File: src/rtl/mem_bus_arbiter.sv
`default_nettype none
// ============================================================================
//  Module   : mem_bus_arbiter
//  Purpose  : Shares the 16-bit memory port between the core and one DMA
//             requester, with bounded bursts and a guaranteed CPU slot.
//  Revision : 1.0
// ============================================================================
module mem_bus_arbiter #(
   parameter int unsigned MAX_BURST = 16,
   parameter int unsigned CPU_SLOT  = 4
) (
   input  logic        clk,
   input  logic        rst,
   input  logic        ext_halt,
   output logic        cpu_halt,
   input  logic [15:0] cpu_addr,
   input  logic [15:0] cpu_wdata,
   input  logic        cpu_rw,
   output logic [15:0] cpu_rdata,
   input  logic        dma_req,
   output logic        dma_gnt,
   input  logic [15:0] dma_addr,
   input  logic [15:0] dma_wdata,
   input  logic        dma_rw,
   output logic [15:0] dma_rdata,
   output logic [15:0] mem_addr,
   output logic [15:0] mem_wdata,
   output logic        mem_rw,
   input  logic [15:0] mem_rdata
);

   typedef enum logic [1:0] {
      ST_CPU     = 2'd0,
      ST_HALTING = 2'd1,
      ST_GRANT   = 2'd2,
      ST_RELEASE = 2'd3
   } state_t;

   localparam logic [7:0] c_max_burst = 8'(MAX_BURST);
   localparam logic [7:0] c_cpu_slot  = 8'(CPU_SLOT);

   state_t     state_q, state_d;
   logic [7:0] burst_q, burst_d;
   logic [7:0] cool_q,  cool_d;
   logic       w_sel_dma;
   logic       w_arb_halt;

   always_ff @(posedge clk or negedge rst) begin
      if (!rst) begin
         state_q <= ST_CPU;
         burst_q <= 8'd0;
         cool_q  <= 8'd0;
      end else begin
         state_q <= state_d;
         burst_q <= burst_d;
         cool_q  <= cool_d;
      end
   end

   always_comb begin
      state_d = state_q;
      burst_d = burst_q;
      cool_d  = cool_q;
      case (state_q)
         ST_CPU: begin
            if (cool_q != 8'd0) cool_d = cool_q - 8'd1;
            if (dma_req && (cool_q == 8'd0)) state_d = ST_HALTING;
         end
         ST_HALTING: begin
            if (dma_req) begin
               state_d = ST_GRANT;
               burst_d = 8'd0;
            end else begin
               state_d = ST_RELEASE;
            end
         end
         ST_GRANT: begin
            if (dma_req) begin
               if (burst_q != 8'hFF) burst_d = burst_q + 8'd1;
               // This cycle performs access burst_q+1; leave once it hits the limit.
               if (({1'b0, burst_q} + 9'd1) >= {1'b0, c_max_burst}) state_d = ST_RELEASE;
            end else begin
               state_d = ST_RELEASE;
            end
         end
         default: begin
            cool_d  = c_cpu_slot;
            state_d = ST_CPU;
         end
      endcase
   end

   assign w_sel_dma  = (state_q == ST_GRANT);
   assign w_arb_halt = (state_q != ST_CPU);

   assign dma_gnt   = w_sel_dma;
   assign cpu_halt  = w_arb_halt | ext_halt;
   assign mem_addr  = w_sel_dma ? dma_addr  : cpu_addr;
   assign mem_wdata = w_sel_dma ? dma_wdata : cpu_wdata;
   // The frozen core may still present a store during hand-back; suppress it.
   assign mem_rw    = w_sel_dma ? dma_rw : ((state_q == ST_RELEASE) ? 1'b0 : cpu_rw);
   assign cpu_rdata = mem_rdata;
   assign dma_rdata = mem_rdata;

endmodule
`default_nettype wire

File: config.mk
export PLATFORM = ihp-sg13g2
export DESIGN_NAME = mem_bus_arbiter
export DESIGN_NICKNAME = d
export VERILOG_FILES = /design/src/rtl/mem_bus_arbiter.sv
export SDC_FILE = /design/constraint.sdc
export NUM_CORES = 1
export LEC_CHECK = 0
export BUFFER_PORTS_ARGS = -buffer_cell sg13g2_buf_2
export CORE_MARGIN = 25
export CORE_UTILIZATION = 43
export CTS_CLUSTER_SIZE = 5
export DETAILED_ROUTE_END_ITERATION = 10
export PLACE_DENSITY = 0.89
export SYNTH_ARGS = -nofsm -noshare
export SYNTH_HDL_FRONTEND = slang
export SYNTH_SLANG_ARGS = --single-unit
File: constraint.sdc
create_clock -name clk -period 1.65 [get_ports clk]
set_input_delay 0.165 -clock clk [delete_from_list [all_inputs] [get_ports clk]]
set_output_delay 0.165 -clock clk [all_outputs]
set_load 0.005 [all_outputs]
==> results of run 1 <==
==> stage by stage <==
step	utilization, %	hold slack [ps]	area (um2)
floorplan	-	262.0	2642
global placement	57.28	287.0	3368
detailed placement	57.28	292.6	3368
CTS	58.70	147.4	3451
global route	58.70	142.4	3451
finish	58.70	152.3	3451
==> where the power goes <==
| part | internal, mW | switching, mW |
|---|---|---|
| clock network | 0.115 | 0.104 |
| registers | 0.705 | 0.0525 |
| logic | 0.543 | 0.447 |
| total | 1.36 | 0.604 |
==> registers in the layout, summed over array words and instances, names as in the netlist <==
name,cells
cool_q,8
state_q,2
burst_q,8
==> path summary, 6_finish.rpt <==
path	startpoint	endpoint	slack, ps	cells after the start
min	rst	burst_q[7]	150	1
max reg2reg	state_q[0]	burst_q[6]	540	6
min in group clk	dma_req	burst_q[0]	220	3
max	state_q[0]	mem_addr[0]	390	4
max in group asynchronous	rst	burst_q[0]	1180	2
min reg2reg	cool_q[7]	cool_q[7]	300	2
==> cells in the mapped netlist (all sizes together) <==
| cell | instances | area [um2] |
|---|---|---|
| a21o | 1 | 12.70 |
| a21oi | 6 | 54.43 |
| a221oi | 5 | 72.58 |
| a22oi | 2 | 21.70 |
| and2 | 6 | 54.43 |
| and3 | 2 | 25.40 |
| and4 | 1 | 14.52 |
| buf | 39 | 304.8 |
| dfrbpq | 18 | 881.8 |
| inv | 6 | 32.66 |
| mux2 | 32 | 580.6 |
| nand2 | 18 | 130.6 |
| nand2b | 4 | 36.29 |
| nand3 | 9 | 81.65 |
| nand3b | 5 | 63.50 |
| nand4 | 1 | 10.89 |
| nor2 | 8 | 58.06 |
| nor2b | 2 | 18.14 |
| nor3 | 5 | 59.88 |
| nor4 | 2 | 21.77 |
| o21ai | 8 | 72.58 |
| or2 | 2 | 18.14 |
| xnor2 | 1 | 14.52 |
==> critical path: stages, from the launching register on <==
cell	delay, ps
sg13g2_dfrbpq_1	220
sg13g2_nand2b_1	160
sg13g2_buf_1	230
sg13g2_mux2_1	220
sg13g2_buf_2	90
==> routing by layer <==
| layer | vias to the layer above | wire (um) | global-route usage (%) |
|---|---|---|---|
| Metal1 | 787 | - | - |
| Metal5 | - | 0 | 0 |
| Metal2 | 637 | 2926 | 11.79 |
| Metal4 | 0 | 95 | 0.05765 |
| Metal3 | 22 | 4802 | 12.65 |
==> final cells by class <==
type | count | share of cell area, %
Clock buffer | 5 | 2.103
Inverter | 6 | 0.9464
Sequential cell | 18 | 25.55
Clock inverter | 2 | 0.3155
Multi-Input combinational cell | 120 | 41.22
Timing Repair Buffer | 116 | 29.86
==> kinds of logic (layout without fill, tap and decap cells) <==
logic type,Yosys count,in the layout
compound gates,22,22
xor+xnor,1,1
buf+inv,45,129
flops,18,18
mux,32,32
simple gates,65,65
==> summary.md, run 1 <==
| Metric | Value |
|---|---|
| Post-synthesis sequential element count | 18 |
| Compound-cell area share of the yosys netlist | 8.857% |
| Wire length of the first global-routing pass | 10.66 mm |
| Layout filler cell count | 314 |
| Via count normalized by instance count | 5.416 |
| Peak Freq | 790.7 MHz |
| Final setup violation count | 0 |
| Dpl ws | 561.0 ps |
| Row Count | 20 |
| Buffer levels on the longest clock path | 2 |
| Post-route clock skew | 6.106 ps |
| Number of well taps | 0 |
| Headroom to the max-slew limit | 88.37% |
| WL/cell | 29.31 um |
| Total wirelength of the detailed-routed design | 7.825 mm |
| TritonRoute pass-1 iters | 4 |
| Die Footprint | 16480 um2 |
| Number of standard cells in the layout, taps in and fillers out | 267 |
| Xor and xnor fraction of the mapped netlist area | 0.5495% |
| Post-synthesis instance area | 2642 um2 |
| Crit Path Class | reg -> out |
| Leakage power | 176.4 nW |
| Worst EP required | 1480 ps |
| Avg Inst Size Synth | 14.44 um2 |
| Number of distinct library cell variants in the gate-level netlist after synthesis | 26 |
| Total Nets Final | 353 |
| Synth-to-layout area growth | 30.63% |
| Total inserted antenna cells | 0 |
| Clock insertion delay at the later pin of the skew report | 190 ps |
| Basic-gate share of the synthesized area counting and, or, nand and nor cells | 22.46% |
| Most frequent standard cell in the layout excluding fill and tap cells | sg13g2_buf_2 |
| Die Height | 128.4 um |
| Highest-count cells in the layout ignoring fill and taps | sg13g2_buf_2 (104), sg13g2_mux2_1 (32), sg13g2_nand2_1 (18), sg13g2_dfrbpq_1 (18), sg13g2_buf_1 (12) |
| Peak supply drop | 7.112 mV |
| Cells after synthesis | 183 |
| CTS tree | built |
| Chip width | 128.4 um |
| Remaining DRCs | 0 |
| Synthesized netlist net count | 269 |
| DP HPWL | 7.015 mm |
| Max-fanout violation count | 0 |
| Clock input transition at the sequential cells of the worst setup and hold paths | 40 ps |
| Fin Setup TNS | 0 ps |
| Number of buffers added on ports | 104 |
| Post-layout worst setup margin | 385.4 ps |
| Final Cycle Share | 76.64% |
| Portion of netlist area occupied by mux cells | 21.98% |
| Max-cap violation count | 0 |
| Post-CTS Hold Fix Bufs | 0 |
| Final min period | 1265 ps |
| Hold crit path type | in -> async |
| Arrival time reported for the critical path endpoint | 1100 ps |
| Peak fanout along the critical path | 8 |
| Sequential cell area in the final layout | 881.8 um2 |
| Total placed cells including tap cells | 260 |
| Fraction of layout instances using a drive strength above 1 | 41.57% |
| Number of buffers added for setup after CTS | 0 |
| Via count | 1446 |
| Number of buffers added by the clock tree synthesis step | 5 |
| Overall power | 1.967 mW |
| Antenna violations before repair | 0 |
| Endpoint kind of the worst setup timing path | primary output |
| Iteration-0 DRC count of the detailed router | 65 |
| All-layer global routing usage | 6.182% |
| Number of gates resized after cts | 0 |
| Clock root buffer | sg13g2_buf_4 |
| Remaining global-route overflow | 0 |
| Vias in the first global route | 1438 |
| Number of max-slew violations in the final report | 0 |
| RSZ-0062 raised after global routing | false |
| Share of synthesized area occupied by flip-flops and latches | 33.38% |
| Initial Util | 44.94% |
| Largest net degree at the start of global routing | 9 |
| # clock sinks | 18 |
| Number of antenna-violating nets in the routed design | 0 |
| Core Footprint | 5879 um2 |
| Synthesis Warnings | 1 |
| Element type at the critical path start | flop |
| Final hold violation count | 0 |
| Weighted congestion reported at the end of routability-driven placement | 0.6855 |
| Slew at the pin with the worst max-slew slack | 291.7 ps |
| Total number of H-tree levels | 2 |
| Dominant combinational cell family by area after synthesis | simple AND/OR/NAND/NOR gates |
| Combined area of the multi-input logic cells | 1422 um2 |
| Run status | complete, no violations |
| Power per cell area | 570.0 nW/um2 |
| I/O pin cnt | 153 |
Note: power is estimated with default switching activity, not from simulation.
==> run 2: changes to the inputs <==
ABC_AREA = 1   (was not set)
CORE_UTILIZATION = 41   (was 43)
PLACE_DENSITY = 0.84   (was 0.89)
clock period = 1.2 ns   (was 1.65 ns; I/O delays follow)
==> summary.md, run 2 <==
| Metric | Value |
|---|---|
| Run status | complete, no violations (unchanged) |
| CTS tree | built (unchanged) |
| Primary flip-flop cell chosen by synthesis mapping | sg13g2_dfrbpq_1 (unchanged) |
| Leakage power | 196.7 nW (was 176.4 nW) |
| Peak fanout along the critical path | 8 (unchanged) |
| Via count normalized by instance count | 5.224 (was 5.416) |
| Element type at the critical path start | flop (unchanged) |
| Remaining global-route overflow | 0 (unchanged) |
| Dominant cell by count in the synthesized netlist | sg13g2_buf_1 (unchanged) |
| Top cells by count, synth | sg13g2_buf_1 (33), sg13g2_mux2_1 (32), sg13g2_nand2_1 (32) (was sg13g2_buf_1 (33), sg13g2_mux2_1 (32), sg13g2_dfrbpq_1 (18), sg13g2_nand2_1 (18), sg13g2_nand3_1 (9)) |
| Clock input transition at the sequential cells of the worst setup and hold paths | 40 ps (about the same) |
| Post-route clock skew | 4.384 ps (was 6.106 ps) |
| Crit Path Class | reg -> out (unchanged) |
| Vias in the first global route | 1524 (was 1438) |
| Post-synthesis sequential element count | 18 (unchanged) |
| Clock root buffer | sg13g2_buf_4 (unchanged) |
| Most area-hungry cell type in the Yosys netlist | sg13g2_dfrbpq_1 (unchanged) |
| Clock insertion delay at the later pin of the skew report | 190 ps (about the same) |
| Metal2 track utilization from global routing | 11.73% (was 11.79%) |
| Largest regs | burst_q (8), cool_q (8), state_q (2) (unchanged) |
| RSZ-0062 raised after global routing | true (was false) |
| Number of antenna-violating nets in the routed design | 0 (unchanged) |
| Peak supply drop | 6.052 mV (was 7.112 mV) |
| Final min period | 1153 ps |
| Reg-to-reg critical path endpoint | burst_q[2] (was burst_q[6]) |
| Dominant combinational cell family by area after synthesis | simple AND/OR/NAND/NOR gates (unchanged) |
| Number of max-slew violations in the final report | 0 (unchanged) |
| Number of buffers added on ports | 104 (unchanged) |
| Post-synthesis instance area | 2740 um2 (was 2642 um2) |
| Total number of H-tree levels | 2 (unchanged) |
| Core Footprint | 6439 um2 (was 5879 um2) |
| Row Count | 21 (was 20) |
| Critical R2R Launch | burst_q[0] (was state_q[0]) |
| Headroom to the max-slew limit | 88.78% (was 88.37%) |
| Highest-count cells in the layout ignoring fill and taps | sg13g2_buf_2 (107), sg13g2_mux2_1 (32), sg13g2_nand2_1 (32), sg13g2_inv_1 (23), sg13g2_nand3_1 (21) (was sg13g2_buf_2 (104), sg13g2_mux2_1 (32), sg13g2_nand2_1 (18), sg13g2_dfrbpq_1 (18), sg13g2_buf_1 (12)) |
| Compound-cell area share of the yosys netlist | 3.311% (was 8.857%) |
| Wire length of the first global-routing pass | 11.74 mm (was 10.66 mm) |
| All-layer global routing usage | 6.282% (was 6.182%) |
| Cells after synthesis | 211 (was 183) |
| Synthesized netlist net count | 297 (was 269) |
| Via count | 1588 (was 1446) |
| Post-layout utilization of the core | 57.11% (was 58.70%) |
| WL/cell | 27.75 um (was 29.31 um) |
| Xor and xnor fraction of the mapped netlist area | 0.5298% (was 0.5495%) |
| Chip width | 131.7 um (was 128.4 um) |
| Fraction of layout instances using a drive strength above 1 | 42.43% (was 41.57%) |
| Most frequent standard cell in the layout excluding fill and tap cells | sg13g2_buf_2 (unchanged) |
| GR Layer Usage Metal3 | 13.00% (was 12.65%) |
| DP HPWL | 7.477 mm (was 7.015 mm) |
| Buffer levels on the longest clock path | 2 (unchanged) |
| Most utilized layer in the global route result | Metal3 (unchanged) |
| Worst EP required | 1080 ps (was 1480 ps) |
| Iteration-0 DRC count of the detailed router | 108 (was 65) |
| Synth area leaders | sg13g2_dfrbpq_1 (32%), sg13g2_mux2_1 (21%), sg13g2_buf_1 (8.7%) (was sg13g2_dfrbpq_1 (33%), sg13g2_mux2_1 (22%), sg13g2_buf_1 (9.1%)) |
| Max-cap violation count | 0 (unchanged) |
| Synth-to-layout area growth | 34.24% (was 30.63%) |
| Number of well taps | 0 (unchanged) |
| Total Nets Final | 390 (was 353) |
| Total inserted antenna cells | 0 (unchanged) |
| Final setup violation count | 0 (unchanged) |
| # clock sinks | 18 (unchanged) |
| Metal4 usage | 0.1578% (was 0.05765%) |
| Launching instance or port of the critical path | state_q[1] (was state_q[0]) |
| I/O pin cnt | 153 (unchanged) |
| Number of buffers added by the clock tree synthesis step | 5 (unchanged) |
| Max-fanout violation count | 0 (unchanged) |
| Number of distinct library cell variants in the gate-level netlist after synthesis | 20 (was 26) |
| Die Footprint | 17360 um2 (was 16480 um2) |
| Antenna violations before repair | 0 (unchanged) |
| Depth of the most critical reg-to-reg path | 8 (was 6) |
| Final Cycle Share | 96.11% |
| Endpoint kind of the worst setup timing path | primary output (unchanged) |
| Hold crit path type | in -> async (unchanged) |
| Synthesis Warnings | 1 (unchanged) |
| Total wirelength of the detailed-routed design | 8.436 mm (was 7.825 mm) |
| Arrival time reported for the critical path endpoint | 1030 ps (was 1100 ps) |
| TritonRoute pass-1 iters | 4 (unchanged) |
| Portion of netlist area occupied by mux cells | 21.19% (was 21.98%) |
| Basic-gate share of the synthesized area counting and, or, nand and nor cells | 28.54% (was 22.46%) |
| Peak Freq | 867.0 MHz |
| Setup slack of the most critical reg-to-reg path | 130 ps (was 540 ps) |
| Die Height | 131.7 um (was 128.4 um) |
| Power per cell area | 838.7 nW/um2 (was 570.0 nW/um2) |
| Weighted congestion reported at the end of routability-driven placement | 0.6852 (was 0.6855) |
| Final hold violation count | 0 (unchanged) |
| Slew at the pin with the worst max-slew slack | 281.3 ps (was 291.7 ps) |
| Remaining DRCs | 0 (unchanged) |
| Largest net degree at the start of global routing | 9 (unchanged) |
| Share of synthesized area occupied by flip-flops and latches | 32.19% (was 33.38%) |
| Top-area cell type share of the netlist area | 32.19% (was 33.38%) |
| Avg Inst Size Synth | 12.98 um2 (was 14.44 um2) |
| Initial Util | 42.55% (was 44.94%) |
| Fin Setup TNS | 0 ps (unchanged) |
==> run 2: worst max-delay path, stage by stage (launching register included) <==
cell and delay, ps:
sg13g2_dfrbpq_2 210, sg13g2_inv_1 70, sg13g2_nor2_2 60, sg13g2_buf_4 110
sg13g2_buf_4 130, sg13g2_mux2_1 170, sg13g2_buf_2 90
==> run 2: layout make-up <==
| cell class | instances | area (um2) |
|---|---|---|
| timing repair buffer | 123 | 1116 |
| inverter | 21 | 114.3 |
| multi-input combinational | 135 | 1479 |
| clock buffer | 5 | 72.58 |
| sequential | 18 | 885.4 |
| fill | 360 | 2762 |
| clock inverter | 2 | 10.89 |
==> run 2: layer usage <==
layer	part of all wire (%)	wire length, um	up-vias
Metal1	-	-	857
Metal2	38	3233	709
Metal3	61	5111	22
Metal4	1.1	91	0
Metal5	0	0	-
==> run 2: how the worst max path moves through the flow <==
stage	endpoint	cells past startpoint
floorplan	burst_q[0]	7
global placement	cool_q[5]	9
global route	mem_addr[3]	6
finish	mem_addr[3]	6
CTS	mem_addr[3]	6
detailed placement	cool_q[5]	9
==> run 2: logic make-up after synthesis <==
logic type,Yosys count
DFF,18
and+or+nand+nor,92
xor gates and xnor gates,1
buffers and inverters,58
AOI/OAI and AO/OA,10
muxes,32
==> run 2: report_power, final <==
group,switching [mW],total [mW],internal [mW]
registers,0.0845,1.10,1.02
clock network,0.140,0.298,0.158
logic,0.786,1.68,0.895
total,1.01,3.08,2.07
==> run 2: timing repair <==
action                     CTS  global route
setup buffers                1             3
pin swaps                    0             4
hold endpoints to repair     0             0
setup endpoints to repair   30            46
hold buffers                 0             0
resized for setup            6             6
==> run 2: per-stage QoR <==
step,power [mW],setup slack [ps],hold slack (ps),std cells,cell area [um2]
finish,3.085,46.63,141.5,304,3678
global route,3.270,-18.46,137.2,304,3678
CTS,3.043,4.356,139.9,301,3634
detailed placement,2.693,72.74,240.0,293,3522
global placement,2.671,85.90,240.0,293,3522
floorplan,2.113,147.7,217.0,211,2740
==> run 3: changes to the inputs <==
CELL_PAD_IN_SITES_DETAIL_PLACEMENT = 1   (was not set)
CELL_PAD_IN_SITES_GLOBAL_PLACEMENT = 1   (was not set)
CORE_UTILIZATION = 27   (was 41)
PLACE_DENSITY = 0.82   (was 0.84)
==> summary.md, run 3 (synthesis results as in run 2) <==
| Metric | Value |
|---|---|
| Fraction of layout instances using a drive strength above 1 | 43.04% (was 42.43%) |
| Clock insertion delay at the later pin of the skew report | 190 ps (about the same) |
| Final Cycle Share | 95.62% (was 96.11%) |
| Crit Path Class | reg -> reg (was reg -> out) |
| Die Footprint | 22720 um2 (was 17360 um2) |
| # clock sinks | 18 (unchanged) |
| Internal Pwr Total | 2.162 mW (was 2.073 mW) |
| I/O pin cnt | 153 (unchanged) |
| Number of buffers added by the clock tree synthesis step | 5 (unchanged) |
| Final hold violation count | 0 (unchanged) |
| Weighted congestion reported at the end of routability-driven placement | 0.6170 (was 0.6852) |
| Reported net switching power | 1.080 mW (was 1.011 mW) |
| Antenna violations before repair | 0 (unchanged) |
| Vias in the first global route | 1667 (was 1524) |
| Peak Freq | 871.5 MHz (was 867.0 MHz) |
| Headroom to the max-slew limit | 88.39% (was 88.78%) |
| Chip width | 150.7 um (was 131.7 um) |
| Portion of total power attributed to combinational logic | 56.7% (was 54.5%) |
| Largest regs | burst_q (8), cool_q (8), state_q (2) (unchanged) |
| Total inserted antenna cells | 0 (unchanged) |
| Number of standard cells in the layout, taps in and fillers out | 309 (was 304) |
| Row Count | 26 (was 21) |
| Layout filler cell count | 754 (was 360) |
| Part of the power in the clock network | 9.3% (was 9.7%) |
| Final min period | 1147 ps (was 1153 ps) |
| Remaining global-route overflow | 0 (unchanged) |
| Most Frequent Cell on Critical Path | sg13g2_nand3_1 (was sg13g2_buf_4) |
| Iteration-0 DRC count of the detailed router | 51 (was 108) |
| Post-CTS Hold Fix Bufs | 0 (unchanged) |
| Number of max-slew violations in the final report | 0 (unchanged) |
| Depth of the most critical reg-to-reg path | 7 (was 8) |
| DP HPWL | 8.118 mm (was 7.477 mm) |
| Arrival time reported for the critical path endpoint | 1220 ps (was 1030 ps) |
| Worst EP required | 1270 ps (was 1080 ps) |
| Total wirelength of the detailed-routed design | 9.469 mm (was 8.436 mm) |
| Buffers and inverters on the worst path | 1 (was 4) |
| Peak fanout along the critical path | 7 (was 8) |
| Max-fanout violation count | 0 (unchanged) |
| Remaining DRCs | 0 (unchanged) |
| Clock input transition at the sequential cells of the worst setup and hold paths | 40 ps (about the same) |
| RSZ-0062 raised after global routing | true (unchanged) |
| Clock root buffer | sg13g2_buf_4 (unchanged) |
| Power per cell area | 863.7 nW/um2 (was 838.7 nW/um2) |
| Critical-path top delay cell | sg13g2_dfrbpq_2 (unchanged) |
| Run status | complete, no violations (unchanged) |
| Largest net degree at the start of global routing | 9 (unchanged) |
| Number of buffers added on ports | 104 (unchanged) |
| Buffer levels on the longest clock path | 2 (unchanged) |
| Max-cap violation count | 0 (unchanged) |
| Highest-count cells in the layout ignoring fill and taps | sg13g2_buf_2 (108), sg13g2_mux2_1 (32), sg13g2_nand2_1 (32), sg13g2_inv_1 (23), sg13g2_nand3_1 (21) (was sg13g2_buf_2 (107), sg13g2_mux2_1 (32), sg13g2_nand2_1 (32), sg13g2_inv_1 (23), sg13g2_nand3_1 (21)) |
| Metal3 wire len | 5.271 mm (was 5.111 mm) |
| Number of well taps | 0 (unchanged) |
| Synth-to-layout area growth | 37.02% (was 34.24%) |
| Post-route clock skew | 4.031 ps (was 4.384 ps) |
| Total placed cells including tap cells | 295 (was 293) |
| Endpoint kind of the worst setup timing path | flop (was primary output) |
| Via count normalized by instance count | 5.282 (was 5.224) |
| Net switching share of the total power | 33.31% (was 32.78%) |
| Core Footprint | 9812 um2 (was 6439 um2) |
| Launching instance or port of the critical path | burst_q[1] (was state_q[1]) |
| Crit path cell chain | nand3_1, nor3_2, buf_2, nand4_1, nand3_1, nand3_1, nand2_1 (was inv_1, nor2_2, buf_4, buf_4, mux2_1, buf_2) |
| Hold crit path type | in -> async (unchanged) |
| Cell family with the largest share of critical-path delay | simple AND/OR/NAND/NOR gates (was buffers and inverters) |
| Top layer used by detailed routing | Metal4 (unchanged) |
| Total number of H-tree levels | 2 (unchanged) |
| Element type at the critical path start | flop (unchanged) |
| Delay of the slowest critical-path stage | 190 ps (was 210 ps) |
| Leakage power | 367.4 nW (was 196.7 nW) |
| Die Height | 150.7 um (was 131.7 um) |
| Portion of total power attributed to sequential cells | 34.0% (was 35.8%) |
| Post-layout utilization of the core | 38.26% (was 57.11%) |
| Metal2 routed wirelength after detailed routing | 4.142 mm (was 3.233 mm) |
| Path length in cells of the critical path | 7 (was 6) |
| Via count | 1632 (was 1588) |
| CTS tree | built (unchanged) |
| Critical R2R Launch | burst_q[1] (was burst_q[0]) |
| Metal4 wire len | 55 um (was 91 um) |
| Initial Util | 27.92% (was 42.55%) |
| Slew at the pin with the worst max-slew slack | 291.0 ps (was 281.3 ps) |
| All-layer global routing usage | 5.215% (was 6.282%) |
| Number of antenna-violating nets in the routed design | 0 (unchanged) |
| Most frequent standard cell in the layout excluding fill and tap cells | sg13g2_buf_2 (unchanged) |
| Peak supply drop | 5.834 mV (was 6.052 mV) |
| Final setup violation count | 0 (unchanged) |
| WL/cell | 30.64 um (was 27.75 um) |
| Wire length of the first global-routing pass | 12.55 mm (was 11.74 mm) |
| Total Nets Final | 395 (was 390) |
| TritonRoute pass-1 iters | 4 (unchanged) |
[run 3: worst paths after layout]
kind	endpoint	slack [ps]
max	burst_q[2]	50
min	state_q[1]	130
max reg2reg	burst_q[2]	50
min reg2reg	cool_q[7]	290
max in group asynchronous	burst_q[2]	770
min in group clk	burst_q[7]	160
[run 3: final cells by class]
class / instances / area [um2] / area share [%]
clock buffer: 5 / 72.58 / 1.933
clock inverter: 2 / 10.89 / 0.2900
sequential: 18 / 889.1 / 23.68
inverter: 21 / 114.3 / 3.045
multi-input combinational: 135 / 1479 / 39.39
timing repair buffer: 128 / 1188 / 31.66
[run 3: power groups by stage]
stage	clock network, mW	registers [mW]	logic [mW]
2_1_floorplan	0	1.08	1.03
3_3_place_gp	0	1.10	1.62
3_5_place_dp	0	1.10	1.65
4_1_cts	0.308	1.10	1.72
5_1_grt	0.342	1.11	2.01
6_report	0.302	1.10	1.84
[run 3: per-stage QoR]
step           hold WS, ps  setup slack, ps  instance area [um2]  power (mW)  TNS, ps
4_1_cts              127.0            1.959                 3651       3.127        0
5_1_grt              119.4           -53.07                 3754       3.463   -200.8
6_report             126.6            52.57                 3754       3.242        0
2_1_floorplan        217.0            147.7                 2740       2.113        0
3_5_place_dp         240.0            50.60                 3534       2.752        0
3_3_place_gp         240.0            103.8                 3534       2.716        0
[run 3: what timing repair did]
item,4_1_cts,5_1_grt
setup buffers,0,7
endpoints found under the setup margin,26,46
gates resized for setup,10,11
pin swaps,0,7
cloned,0,0
[run 3: per-layer routing]
metal   track usage [%]  vias up
Metal1                -      873
Metal2            11.38      740
Metal3            9.603       19
Metal4          0.04130        0
Metal5                0        -
